$ cat config.mk
export PLATFORM = asap7
export DESIGN_NAME = parking_lot_entry_ctrl
export DESIGN_NICKNAME = d
export VERILOG_FILES = /design/src/rtl/parking_lot_entry_ctrl.sv
export SDC_FILE = /design/constraint.sdc
export NUM_CORES = 1
export LEC_CHECK = 0
export BUFFER_PORTS_ARGS = -buffer_cell BUFx3_ASAP7_75t_R
export CAP_MARGIN = 30
export CORE_MARGIN = 1.2
export CORE_UTILIZATION = 53
export CORNER = TC
export CTS_CLUSTER_DIAMETER = 15
export DETAILED_ROUTE_END_ITERATION = 10
export GPL_ROUTABILITY_DRIVEN = 1
export PLACE_DENSITY = 0.78
export SLEW_MARGIN = 20
export SYNTH_ARGS = -nofsm -noshare
export SYNTH_HDL_FRONTEND = slang
export SYNTH_SLANG_ARGS = --single-unit
$ cat constraint.sdc
# times in ps, capacitances in fF
create_clock -name clk -period 580 [get_ports clk]
set_input_delay 0 -clock clk [delete_from_list [all_inputs] [get_ports clk]]
set_output_delay 0 -clock clk [all_outputs]
set_load 3 [all_outputs]
$ cat src/rtl/parking_lot_entry_ctrl.sv
// Entry-side controller for an N-slot parking lot: allocates the lowest free slot,
// frees slots from one-hot exit locations, and reports occupancy, free count, full and empty.
module parking_lot_entry_ctrl #(
    parameter int N_SLOTS = 8,
    parameter int NUM_W   = 3
) (
    input  logic               clk,
    input  logic               reset,
    input  logic               entry_req,
    input  logic               exit_valid,
    input  logic [N_SLOTS-1:0] exit_location,
    output logic               entry_grant,
    output logic               entry_deny,
    output logic [NUM_W-1:0]   park_number,
    output logic [N_SLOTS-1:0] occupancy,
    output logic [NUM_W:0]     free_count,
    output logic               full,
    output logic               empty,
    output logic               exit_err,
    output logic [1:0]         state_dbg
);

    // Request handshake: entry_req is a level sampled only in IDLE; each accepted
    // request answers with exactly one single-cycle entry_grant or entry_deny pulse.
    typedef enum logic [1:0] {IDLE = 2'd0, GRANT = 2'd1, DENY = 2'd2} state_t;

    state_t             state, state_next;
    logic [N_SLOTS-1:0] occ_next;
    logic [NUM_W-1:0]   alloc_num;
    logic [N_SLOTS-1:0] alloc_bit;
    logic               alloc_now;
    logic               exit_onehot;
    logic               exit_legal;
    logic               exit_illegal;
    logic [NUM_W:0]     free_cnt;

    // Lowest-numbered free slot; slot n lives at location bit N_SLOTS-1-n.
    always_comb begin
        alloc_num = '0;
        alloc_bit = '0;
        for (int i = N_SLOTS - 1; i >= 0; i--) begin
            if (!occupancy[N_SLOTS-1-i]) begin
                alloc_num = NUM_W'(i);
                alloc_bit = '0;
                alloc_bit[N_SLOTS-1-i] = 1'b1;
            end
        end
    end

    always_comb begin
        free_cnt = '0;
        for (int i = 0; i < N_SLOTS; i++) begin
            free_cnt = free_cnt + {{NUM_W{1'b0}}, ~occupancy[i]};
        end
    end

    assign free_count = free_cnt;
    assign full       = (free_cnt == '0);
    assign empty      = (free_cnt == (NUM_W+1)'(N_SLOTS));

    assign exit_onehot  = (exit_location != '0) &&
                          ((exit_location & (exit_location - N_SLOTS'(1))) == '0);
    assign exit_legal   = exit_valid && exit_onehot && ((occupancy & exit_location) != '0);
    assign exit_illegal = exit_valid && !exit_legal;

    always_comb begin
        state_next = state;
        alloc_now  = 1'b0;
        case (state)
            IDLE: begin
                if (entry_req) begin
                    if (full) begin
                        state_next = DENY;
                    end else begin
                        state_next = GRANT;
                        alloc_now  = 1'b1;
                    end
                end
            end
            GRANT:   state_next = IDLE;
            DENY:    state_next = IDLE;
            default: state_next = IDLE;
        endcase
    end

    // An exit hitting the slot being allocated is illegal (slot was free), so clear-then-set is safe.
    always_comb begin
        occ_next = occupancy;
        if (exit_legal) begin
            occ_next = occ_next & ~exit_location;
        end
        if (alloc_now) begin
            occ_next = occ_next | alloc_bit;
        end
    end

    always_ff @(posedge clk) begin
        if (reset) begin
            state       <= IDLE;
            occupancy   <= '0;
            park_number <= '0;
            exit_err    <= 1'b0;
        end else begin
            state     <= state_next;
            occupancy <= occ_next;
            exit_err  <= exit_illegal;
            if (alloc_now) begin
                park_number <= alloc_num;
            end
        end
    end

    assign entry_grant = (state == GRANT);
    assign entry_deny  = (state == DENY);
    assign state_dbg   = state;

endmodule

# Word-level counts from Yosys, hierarchy flattened
# Cells that the tools add are included.
# totals
ff_bits,14
input_bits,12
output_inout_bits,22
elab_cells,62
# classes
add_sub_neg,8
n_eq_ne,3
n_mux,22
bitwise_logic,14
n_reduce_logical,11
# ops
cell,n
2-to-1 mux 8 bit,9
AND 8 bit,3
2-to-1 mux 3 bit,8
adder 4 x 1 -> 4 bit,4
nonzero test 8 bit,2
inverter 1 bit,9
logical NOT 8 bit,1
inverter 8 bit,1
bitwise OR 8 bit,1
"subtractor 8 x 1 -> 8 bit, second input constant",1
adder 3 x 1 -> 4 bit,1
"equality test 4 bit, second input constant",1
logical AND 1 bit,4
logical NOT 4 bit,1
2-to-1 mux 1 bit,4
adder 2 x 1 -> 3 bit,1
adder 1 x 1 -> 2 bit,1
"equality test 2 x 1 -> 1 bit, second input constant",1
"equality test 2 bit, second input constant",1
logical NOT 2 bit,1
2-to-1 mux 2 bit,1
OR reduction 2 bit,1
logical NOT 1 bit,1

# Logic depth before layout (Yosys ltp)
# Gate-level depths: netlist of run 1.
# depth
ltp_word,13
ltp_mapped,10
ltp_nobuf,9

# Worst setup path after synthesis of run 1
# Ideal clock, no wire load.
# synth_timing
path_kind,flip-flop to flip-flop
startpoint,reg occupancy[1]
endpoint,reg occupancy[5]
setup_ps,20.1
arrival_time_ps,486.8
required_ps,559.9
setup_slack_ps,73.1
stages_incl_launch_ff,11
path_buffers,1
synth_period_minus_slack_ps,506.9
cell_sequence,DFFHQNx1 -> FAx1 -> FAx1 -> FAx1 -> FAx1 -> NOR2x1 -> AO31x2 -> BUFx2 -> OR3x1 -> NAND2x1 -> OA211x2
# synth_via
elab_chain_len,13
elab_cells_between_ends,18
cone_classes,7 x add/sub; 5 x mux; 3 x bitwise; 3 x reduce/logical
# synth_rtl
item,line,source
from (decl),15,"output logic [N_SLOTS-1:0] occupancy,"
from (signal assigned),105,occupancy <= occ_next;
inverter 1 bit,53,"free_cnt = free_cnt + {{NUM_W{1'b0}}, ~occupancy[i]};"
adder 1 x 1 -> 2 bit,53,
adder 2 x 1 -> 3 bit,53,
adder 3 x 1 -> 4 bit,53,
adder 4 x 1 -> 4 bit (4 in a row),53,
logical NOT 4 bit,58,assign full = (free_cnt == '0);
2-to-1 mux 1 bit,72,if (full) begin
2-to-1 mux 1 bit,71,if (entry_req) begin
2-to-1 mux 1 bit,69,case (state)
2-to-1 mux 8 bit *,92,if (alloc_now) begin
# Every way passes the cells marked *; elsewhere a longest branch is shown, timed or not.
# A chain may end at the register's enable or synchronous reset.

# Worst setup path in the final report of run 1
# layout_timing
startpoint,reg occupancy[0]
endpoint,reg occupancy[3]
# The elaborated chain is that of the path after synthesis.

==> summary.md, run 1 <==
| Metric | Value |
|---|---|
| Endpoint of the lowest-slack register-to-register path | `occupancy[3]$_SDFF_PP0_` |
| IO Port Bufs | `33` |
| Synthesized-area fraction occupied by adder cells | `6.10%` |
| Sequential cell area fraction in the yosys report | `26.3%` |
| Setup slack of the worst register-to-register path | `48 ps` |
| Root buffer cell | `BUFx2` |
| Via count of the first global-routing pass | `1,316` |
| Xor and xnor area share after synthesis | `2.07%` |
| Post-synthesis share of cell area spent on and, or, nand and nor gates | `31.9%` |
| Synthesis-to-layout area growth | `26.9%` |
| Number of pins exceeding their max-slew limit in the final report | `0` |
| Hold Path Class | `in2reg` |
| Vias per cell | `6.50` |
| Capturing element type of the critical path | `register` |
| Portion of the clock cycle consumed by the worst path in the final layout | `91.7%` |
| Largest net degree at the start of global routing | `12` |
| Critical path data arrival time | `571 ps` |
| Slew of the pin with the lowest slew margin | `112 ps` |
| Wire length on M2 | `116 microns` |
| Effective utilization at floorplan | `56.6%` |
| # DRC | `0` |
| Required time reported for the critical path endpoint | `619 ps` |
| Final routed wire length divided by cell count | `1.65 microns` |
| Vias | `1,358` |
| Vertical extent of the die | `7.81 microns` |
| Clock transition at the registers of the reported paths | `27 ps` |
| Count of unique library cells instantiated by Yosys | `29` |
| Number of gates resized after cts | `0` |
| Number of clock buffers inserted by TritonCTS | `3` |
| Static leakage | `18.3 nW` |
| Final sum of negative setup slack | `0 ps` |
| RSZ-0062 raised after global routing | `no` |
| CTS H-tree depth | `1` |
| Clock Tree Buf Depth | `2` |
| Remaining global-route overflow | `0` |
| Number of standard cells in the layout, taps in and fillers out | `209` |
| Most common library cell in the layout ignoring fill and taps | `BUFx3` |
| Number of warnings printed during yosys synthesis | `1` |
| Detailed-placement wirelength estimate | `281 microns` |
| Total of max-cap violations | `0` |
| Global-route wire length before repair | `579 microns` |
| Number of cells in the design after placement | `199` |
| Number of synthesized register bits | `14` |
| Wirelength, routed | `344 microns` |
| Critical Path End | `occupancy[3]$_SDFF_PP0_` |
| Total iterations of the first detailed-routing run | `2` |
| CP startpoint | `occupancy[0]$_SDFF_PP0_` |
| Share of the synthesized area in compound gates (AO/OA/AOI/OAI) | `21.2%` |
| Sink Count | `14` |
| Maximum vdd ir drop | `0.00207 V` |
| Classification of the worst setup path | `reg2reg` |
| Kind of launch point of the worst setup path | `register` |
| Worst setup skew after layout | `3.22 ps` |
| Setup-failing EPs final | `0` |
| CTS tree | `done` |
| Post-CTS setup buffers | `0` |
| Starting DRC count in detailed routing | `30` |
| Result of the run | `finished clean` |
| Worst reg2reg startpoint | `occupancy[0]$_SDFF_PP0_` |
| Power Dens Cells | `3500 nW/um^2` |
| Max-Slew Margin vs Limit | `65.2%` |
| Commonest cells after routing, fill and taps aside | `BUFx3, INVx1, DFFHQNx1, OR4x1, BUFx2` |
| Detail Route M4 WL | `41 microns` |
| Antenna Nets Post-Route | `0` |
| Floorplan Core Area | `27.4 sq um` |
| Post-Syn Nets | `152` |
| Hold violation count in the final report | `0` |
| Floorplan die area | `61.0 sq um` |
| Syn Area/Cell | `0.114 sq um` |
| Post-synthesis instance area | `15.5 sq um` |
| Diodes inserted | `0` |
| CP Max Fanout | `11` |
| Mapped Cells | `136` |
| Worst-Skew Late Latency | `43 ps` |
| Final min period | `532 ps` |
| Row count | `19` |
| Io pins | `34` |
| Die width | `7.81 microns` |
| Share of final-layout standard cells stronger than drive strength 1 | `39.2%` |
| Final RePlAce weighted congestion | `0.493` |
| Dominant combinational cell family by area after synthesis | `simple AND/OR/NAND/NOR gates` |
| Highest attainable clock frequency | `1.88 GHz` |
| GRT Util Overall | `7.27%` |
| Number of cells traversed by the worst register-to-register path | `9` |
| Sum of M3 wire segment lengths after detailed routing | `166 microns` |
| Nets | `188` |
[cell families after synthesis]
| family | count (synthesis) |
|---|---|
| AO/OA/AOI/OAI | 28 |
| XOR/XNOR | 2 |
| adder cells (fa/ha/maj) | 5 |
| buffers and inverters | 38 |
| flip-flops | 14 |
| AND/OR/NAND/NOR | 49 |
[repair_timing]
action | 4_1_cts | 5_1_grt
hold endpoints to repair | 7 | 2
endpoints found under the setup margin | 0 | 0
hold buffers | 5 | 1
[registers in the layout (all words and copies together) (netlist names)]
signal,count
occupancy,8
park_number,3
state_dbg,2
exit_err,1
[critical path, cell delays in order, from the launching register on]
cell	delay, ps
DFFHQNx1	79
FAx1	80
FAx1	70
FAx1	44
FAx1	99
NOR2x1	24
AO31x2	43
NOR2x1	26
OR2x2	27
OA211x2	34
[per-stage QoR]
stage	hold WS [ps]	utilization, %	setup WS, ps	area [sq um]	power (W)
6_report	1.99	71.8	48.4	19.7	0.0000689
5_1_grt	1.96	71.8	30.2	19.7	0.0000706
4_1_cts	0.0473	71.6	52.6	19.6	0.0000687
3_5_place_dp	19.1	69.0	56.7	18.9	0.0000514
3_3_place_gp	19.0	69.0	72.1	18.9	0.0000512
2_1_floorplan	6.75	-	73.1	15.5	0.0000447
[how the worst min path moves through the flow]
stage	cells past startpoint	start	slack, ps	end
2_1_floorplan	1	entry_req	7	state_dbg[0]$_SDFFE_PP0P_
3_3_place_gp	2	reset	19	park_number[1]$_SDFFE_PP0P_
3_5_place_dp	2	reset	19	park_number[1]$_SDFFE_PP0P_
4_1_cts	4	reset	0.05	occupancy[1]$_SDFF_PP0_
5_1_grt	3	exit_location[6]	2	occupancy[6]$_SDFF_PP0_
6_report	3	exit_location[5]	2	occupancy[5]$_SDFF_PP0_
[final cells by class]
class,instances,area [sq um]
inverters,30,1.33
well taps,38,1.11
multi-input cells,84,9.52
fillers,142,7.73
clock buffers,4,0.335
repair buffers,39,3.32
flip-flops and latches,14,4.08
[power by group]
group	internal, W	switching [W]
Sequential	0.0000291	0.00000115
Clock	0.00000846	0.00000953
Combinational	0.00000959	0.0000110
Total	0.0000472	0.0000217
[cells in the mapped netlist]
| master | n | area share (%) |
|---|---|---|
| OR5x1 | 7 | 5.3 |
| OA211x2 | 7 | 5.3 |
| AO22x1 | 1 | 0.85 |
| FAx1 | 4 | 5.3 |
| OR4x1 | 9 | 5.9 |
| BUFx2 | 7 | 3.3 |
| NAND3x1 | 2 | 2.1 |
| AND5x1 | 2 | 1.5 |
| NAND2x1 | 4 | 2.3 |
| INVx2 | 1 | 0.38 |
| AO32x1 | 1 | 0.75 |
| OR3x1 | 8 | 4.5 |
| AO21x1 | 6 | 3.4 |
| INVx1 | 29 | 8.2 |
| AND4x1 | 2 | 1.3 |
| MAJx2 | 1 | 0.85 |
| AND2x2 | 5 | 2.8 |
| AOI22x1 | 4 | 3.8 |
| BUFx3 | 1 | 0.56 |
| OA21x2 | 3 | 2.0 |
| OR2x2 | 3 | 1.7 |
| AO31x2 | 1 | 1.5 |
| NOR2x1 | 5 | 2.8 |
| OAI21x1 | 1 | 0.75 |
| AND4x2 | 1 | 0.75 |
| NOR3x1 | 1 | 1.0 |
| DFFHQNx1 | 14 | 26 |
| AOI21x1 | 4 | 3.0 |
| XNOR2x2 | 2 | 2.1 |
[routing by layer]
metal / vias up / global-route usage (%) / part of all wire [%]
M5: 0 / 3.46 / 5.8
M3: 101 / 14.6 / 48
M2: 702 / 15.0 / 34
M1: 537 / - / -
M7: - / 0 / 0
M4: 18 / 2.55 / 12
M6: 0 / 0 / 0
Power figures use the tool's default switching activity.
==> run 2: changes to the inputs <==
--- a/config.mk
+++ b/config.mk
@@ -5,15 +5,15 @@
 export SDC_FILE = /design/constraint.sdc
 export NUM_CORES = 1
 export LEC_CHECK = 0
-export BUFFER_PORTS_ARGS = -buffer_cell BUFx3_ASAP7_75t_R
 export CAP_MARGIN = 30
 export CORE_MARGIN = 1.2
-export CORE_UTILIZATION = 53
+export CORE_UTILIZATION = 62
 export CORNER = TC
 export CTS_CLUSTER_DIAMETER = 15
 export DETAILED_ROUTE_END_ITERATION = 10
+export DONT_BUFFER_PORTS = 1
 export GPL_ROUTABILITY_DRIVEN = 1
-export PLACE_DENSITY = 0.78
+export PLACE_DENSITY = 0.77
 export SLEW_MARGIN = 20
 export SYNTH_ARGS = -nofsm -noshare
 export SYNTH_HDL_FRONTEND = slang
==> summary.md, run 2 (synthesis gave the netlist of run 1 again) <==
| Metric | Value |
|---|---|
| Crit path buffers/inverters | `1 (+1)` |
| Standard cell with the maximum stage delay on the critical path | `FAx1` |
| CTS tree | `done` |
| Nets | `164 (-13%)` |
| Worst setup skew after layout | `3.11 ps (-0.111 ps)` |
| Remaining global-route overflow | `0 (unchanged)` |
| Final routed wire length divided by cell count | `1.81 microns (+10%)` |
| Vias per cell | `7.17 (+10%)` |
| Final sum of negative setup slack | `0 ps (unchanged)` |
| Kind of launch point of the worst setup path | `register` |
| Hold path endpoint | `occupancy[4]$_SDFF_PP0_` |
| Share of final-layout standard cells stronger than drive strength 1 | `29.3% (-9.9 points)` |
| Number of cells in the design after placement | `162 (-19%)` |
| Dominant cell type by count on the critical path | `FAx1` |
| Number of pins exceeding their max-slew limit in the final report | `0 (unchanged)` |
| Final min period | `536 ps (+4.10 ps)` |
| Hold violation count in the final report | `0 (unchanged)` |
| Slew of the pin with the lowest slew margin | `123 ps (+11.5 ps)` |
| Floorplan die area | `54.8 sq um (-10%)` |
| Number of stages on the worst hold path | `3 (unchanged)` |
| Number of gates resized after cts | `0 (unchanged)` |
| Wirelength, routed | `328 microns (-4.7%)` |
| Biggest register | `occupancy` |
| Max-Slew Margin vs Limit | `61.5% (-3.6 points)` |
| Required time reported for the critical path endpoint | `612 ps (-7 ps)` |
| Sum of M3 wire segment lengths after detailed routing | `146 microns (-12%)` |
| Diodes inserted | `0 (unchanged)` |
| Commonest cells after routing, fill and taps aside | `INVx1, BUFx2, DFFHQNx1, OR4x1, OR3x1` |
| # DRC | `0 (unchanged)` |
| Detailed-placement wirelength estimate | `255 microns (-9.4%)` |
| Io pins | `34 (unchanged)` |
| Classification of the worst setup path | `reg2reg` |
| Setup-failing EPs final | `0 (unchanged)` |
| Root buffer cell | `BUFx2` |
| Most common library cell in the layout ignoring fill and taps | `INVx1` |
| Static leakage | `14.4 nW (-22%)` |
| Synthesis-to-layout area growth | `11.7%` |
| Critical path data arrival time | `567 ps (-3 ps)` |
| Antenna Nets Post-Route | `0 (unchanged)` |
| Number of flip-flops in the largest register | `8 (unchanged)` |
| CTS H-tree depth | `1 (unchanged)` |
| Number of standard cells in the layout, taps in and fillers out | `181 (-13%)` |
| Vertical extent of the die | `7.40 microns (-5.2%)` |
| Sink Count | `14 (unchanged)` |
| Die width | `7.40 microns (-5.2%)` |
| Cell type group with the largest total delay on the critical path | `adder cells` |
| RSZ-0062 raised after global routing | `no` |
| Crit-path cells | `FAx1 -> FAx1 -> FAx1 -> FAx1 -> NOR2x1 -> AO31x2 -> OR3x1 -> AO21x1 -> AOI21x1 -> BUFx2` |
| Power Dens Cells | `3600 nW/um^2 (+2.9%)` |
| IO Port Bufs | `0 (-100%)` |
| Capturing element type of the critical path | `register` |
| Stages on the worst setup path | `10 (+1)` |
| CP Max Fanout | `11 (unchanged)` |
| Clock transition at the registers of the reported paths | `26 ps (about the same)` |
| Largest net degree at the start of global routing | `12 (unchanged)` |
| Detail Route M4 WL | `64 microns (+56%)` |
| Worst-Skew Late Latency | `43 ps (about the same)` |
| Maximum vdd ir drop | `0.00180 V (-13%)` |
| Global-route wire length before repair | `543 microns (-6.2%)` |
| Row count | `17 (-2)` |
| Clock Tree Buf Depth | `2 (unchanged)` |
| Final RePlAce weighted congestion | `0.525 (+6.4%)` |
| Endpoint of the lowest-slack register-to-register path | `park_number[1]$_SDFFE_PP0P_` |
| GRT Util Overall | `7.97% (+0.70 points)` |
| Worst reg2reg startpoint | `occupancy[1]$_SDFF_PP0_` |
| Hold wc startpoint | `exit_location[4]` |
| Number of cells traversed by the worst register-to-register path | `10 (+1)` |
| Via count of the first global-routing pass | `1,224 (-7.0%)` |
| Result of the run | `finished clean` |
| Number of clock buffers inserted by TritonCTS | `3 (unchanged)` |
| Hold Path Class | `in2reg` |
| Delay of the slowest critical-path stage | `91 ps (-8 ps)` |
| Wire length on M2 | `101 microns (-13%)` |
| Total of max-cap violations | `0 (unchanged)` |
| Setup slack of the worst register-to-register path | `44 ps (-4 ps)` |
| Starting DRC count in detailed routing | `25 (-17%)` |
| Floorplan Core Area | `22.6 sq um (-18%)` |
| Total iterations of the first detailed-routing run | `4 (+2)` |
| Portion of the clock cycle consumed by the worst path in the final layout | `92.4% (+0.71 points)` |
| Highest attainable clock frequency | `1.87 GHz (-0.76%)` |
| Effective utilization at floorplan | `68.8% (+12 points)` |
| Vias | `1,297 (-4.5%)` |
==> run 2: cell types whose count changed in the layout (fill, tap and decap cells not counted), sizes merged <==
cell / delta
BUF: -24
==> run 2: layout make-up <==
type                       instances  area, sq um
multi-input combinational         84         9.52
tap                               34        0.991
inverter                          30         1.33
sequential                        14         4.08
timing repair buffer              15         1.09
fill                             124         5.21
clock buffer                       4        0.335
==> run 2: worst max-delay path by stage <==
stage               slack, ps               startpoint                           to
finish                     44  occupancy[1]$_SDFF_PP0_  park_number[1]$_SDFFE_PP0P_
global route               18  occupancy[0]$_SDFF_PP0_                free_count[2]
CTS                        48  occupancy[1]$_SDFF_PP0_  park_number[1]$_SDFFE_PP0P_
detailed placement         60  occupancy[1]$_SDFF_PP0_      occupancy[3]$_SDFF_PP0_
global placement           69  occupancy[1]$_SDFF_PP0_      occupancy[3]$_SDFF_PP0_
floorplan                  73  occupancy[1]$_SDFF_PP0_      occupancy[5]$_SDFF_PP0_
==> run 2: timing repair <==
item | 4_1_cts | 5_1_grt
setup buffers | 0 | 0
endpoints found under the setup margin | 0 | 0
hold endpoints to repair | 11 | 0
hold buffers | 15 | 0
==> run 2: power breakdown <==
group	internal, W	switching [W]	total (W)
Sequential	0.0000291	0.00000113	0.0000303
Clock	0.00000845	0.00000924	0.0000177
Combinational	0.00000581	0.00000862	0.0000144
==> run 2: metal layers <==
| metal | track usage [%] | part of all wire [%] |
|---|---|---|
| M2 | 16.3 | 31 |
| M3 | 14.8 | 45 |
| M4 | 4.78 | 20 |
| M5 | 3.52 | 4.6 |
| M6 | 0 | 0 |
| M7 | 0 | 0 |
==> run 2: per-stage QoR <==
step	instance area, sq um	hold WS, ps	utilization, %	power (W)	setup slack, ps
CTS	17.4	0.896	76.9	0.0000625	48.0
finish	17.4	1.70	76.9	0.0000624	44.3
detailed placement	15.9	-4.22	70.6	0.0000441	59.8
floorplan	15.5	6.75	-	0.0000447	73.1
global route	17.4	2.16	76.9	0.0000643	17.5
global placement	15.9	-4.30	70.6	0.0000440	68.5
==> run 2: worst min-delay path, delay by kind of cell <==
family          cells  cell delay [ps]
compound gates      1               20
simple gates        1               18
buf+inv             1                6
==> run 3: changes to the inputs <==
--- a/config.mk
+++ b/config.mk
@@ -13,7 +13,7 @@
 export DETAILED_ROUTE_END_ITERATION = 10
 export DONT_BUFFER_PORTS = 1
 export GPL_ROUTABILITY_DRIVEN = 1
-export PLACE_DENSITY = 0.77
+export PLACE_DENSITY = 0.83
 export SLEW_MARGIN = 20
 export SYNTH_ARGS = -nofsm -noshare
 export SYNTH_HDL_FRONTEND = slang
==> summary.md, run 3 (synthesis gave the netlist of run 1 again) <==
| Metric | Value |
|---|---|
| Total power draw | `0.0000628 W (+0.70%)` |
| Vias | `1,277 (-1.5%)` |
| Maximum vdd ir drop | `0.00175 V (-2.9%)` |
| Root buffer cell | `BUFx2` |
| Clock transition at the registers of the reported paths | `26 ps (about the same)` |
| Final routed wire length divided by cell count | `1.85 microns (+2.2%)` |
| Highest attainable clock frequency | `1.85 GHz (-0.84%)` |
| Critical path data arrival time | `573 ps (+6 ps)` |
| Total iterations of the first detailed-routing run | `4 (unchanged)` |
| Final RePlAce weighted congestion | `0.502 (-4.4%)` |
| Number of pins exceeding their max-slew limit in the final report | `0 (unchanged)` |
| Number of gates resized after cts | `0 (unchanged)` |
| Cell type group with the largest total delay on the critical path | `adder cells` |
| Max-Slew Margin vs Limit | `65.2% (+3.7 points)` |
| Result of the run | `finished clean` |
| Static leakage | `14.4 nW (+0.47%)` |
| Most common library cell in the layout ignoring fill and taps | `INVx1` |
| Sink Count | `14 (unchanged)` |
| Vertical extent of the die | `7.40 microns (unchanged)` |
| Row count | `17 (unchanged)` |
| Post-CTS setup buffers | `0 (unchanged)` |
| Antenna Nets Post-Route | `0 (unchanged)` |
| GRT Util Overall | `8.11% (+0.14 points)` |
| Biggest register | `occupancy` |
| Starting DRC count in detailed routing | `48 (+92%)` |
| Commonest cells after routing, fill and taps aside | `INVx1, BUFx2, DFFHQNx1, OR4x1, OR3x1` |
| Standard cell with the maximum stage delay on the critical path | `FAx1` |
| Crit path buffers/inverters | `1 (unchanged)` |
| Largest net degree at the start of global routing | `12 (unchanged)` |
| Via count of the first global-routing pass | `1,209 (-1.2%)` |
| Hold Path Class | `in2reg` |
| CP Max Fanout | `11 (unchanged)` |
| RSZ-0062 raised after global routing | `no` |
| Wirelength, routed | `337 microns (+2.7%)` |
| # DRC | `0 (unchanged)` |
| Worst-Skew Late Latency | `43 ps (about the same)` |
| Io pins | `34 (unchanged)` |
| Synthesis-to-layout area growth | `12.2%` |
| Delay of the slowest critical-path stage | `94 ps (+3 ps)` |
| Detailed-placement wirelength estimate | `263 microns (+3.2%)` |
| Classification of the worst setup path | `reg2reg` |
| Kind of launch point of the worst setup path | `register` |
| Share of final-layout standard cells stronger than drive strength 1 | `29.7% (+0.48 points)` |
| CTS H-tree depth | `1 (unchanged)` |
| Capturing element type of the critical path | `register` |
| Required time reported for the critical path endpoint | `613 ps (about the same)` |
| Vias per cell | `7.02 (-2.1%)` |
| Number of clock buffers inserted by TritonCTS | `3 (unchanged)` |
| Diodes inserted | `0 (unchanged)` |
| Hold violation count in the final report | `0 (unchanged)` |
| Final min period | `540 ps (+4.56 ps)` |
| CTS tree | `done` |
| Slew of the pin with the lowest slew margin | `111 ps (-11.7 ps)` |
| Crit-path cells | `FAx1 -> FAx1 -> FAx1 -> FAx1 -> NOR2x1 -> AO31x2 -> OR4x1 -> AOI21x1 -> OA21x2 -> BUFx2` |
| Power Dens Cells | `3610 nW/um^2 (+0.28%)` |
| Number of flip-flops in the largest register | `8 (unchanged)` |
| Clock Tree Buf Depth | `2 (unchanged)` |
| Global-route wire length before repair | `546 microns (+0.55%)` |
| Final sum of negative setup slack | `0 ps (unchanged)` |
| Floorplan Core Area | `22.6 sq um (unchanged)` |
| IO Port Bufs | `0 (unchanged)` |
| Total of max-cap violations | `0 (unchanged)` |
| Die width | `7.40 microns (unchanged)` |
| Effective utilization at floorplan | `68.8% (unchanged)` |
| Nets | `165 (+0.61%)` |
| Floorplan die area | `54.8 sq um (unchanged)` |
| Setup-failing EPs final | `0 (unchanged)` |
| Remaining global-route overflow | `0 (unchanged)` |
| Worst setup skew after layout | `2.77 ps (-0.340 ps)` |
| Dominant cell type by count on the critical path | `FAx1` |
| Worst-case hold slack | `2.53 ps (+0.831 ps)` |
| Portion of the clock cycle consumed by the worst path in the final layout | `93.2% (+0.79 points)` |
[run 3: cell count changes in the layout (fill, tap and decap cells not counted), sizes merged]
| cell | before | now |
|---|---|---|
| BUF | 19 | 20 |
[run 3: stage by stage]
| step | area [sq um] | instances | utilization (%) | setup slack, ps |
|---|---|---|---|---|
| global route | 17.4 | 182 | 77.2 | 25.0 |
| detailed placement | 15.9 | 162 | 70.6 | 55.7 |
| global placement | 15.9 | 162 | 70.6 | 75.0 |
| finish | 17.4 | 182 | 77.2 | 39.7 |
| floorplan | 15.5 | 136 | - | 73.1 |
| CTS | 17.4 | 182 | 77.2 | 43.4 |
[run 3: worst min-delay path, cell delays in order]
cell and delay [ps]:
INVx1 4, OR5x1 16, OA211x2 24
[run 3: power by group]
group | leakage (nW) | switching, W | internal [W]
Combinational | 11.0 | 0.00000867 | 0.00000589
Sequential | 3.10 | 0.00000114 | 0.0000291
Clock | 0.341 | 0.00000955 | 0.00000845
Total | 14.4 | 0.0000194 | 0.0000435
[run 3: layout make-up]
| class | instances | area [sq um] |
|---|---|---|
| well taps | 34 | 0.991 |
| flip-flops and latches | 14 | 4.08 |
| inverters | 30 | 1.33 |
| fillers | 100 | 5.13 |
| multi-input cells | 84 | 9.52 |
| clock buffers | 4 | 0.335 |
| repair buffers | 16 | 1.17 |
[run 3: per-layer routing]
layer	wire length [microns]	vias to the layer above	track usage, %
M5	11	0	1.64
M6	0	0	0
M3	157	135	15.9
M7	0	-	0
M2	100	629	16.1
M1	-	491	-
M4	68	22	6.22
[run 3: timing repair]
action | CTS | global route
hold buffers | 16 | 0
hold endpoints to repair | 11 | 0
setup endpoints to repair | 0 | 0
[run 3: worst paths after layout]
path	start	to	slack, ps	depth (start not counted)
worst min-delay path	exit_location[0]	occupancy[0]$_SDFF_PP0_	3	3
worst min register to register	state_dbg[0]$_SDFFE_PP0P_	state_dbg[1]$_SDFFE_PP0P_	80	1
worst max register to register	occupancy[0]$_SDFF_PP0_	occupancy[4]$_SDFF_PP0_	40	10
worst max-delay path	occupancy[0]$_SDFF_PP0_	occupancy[4]$_SDFF_PP0_	40	10
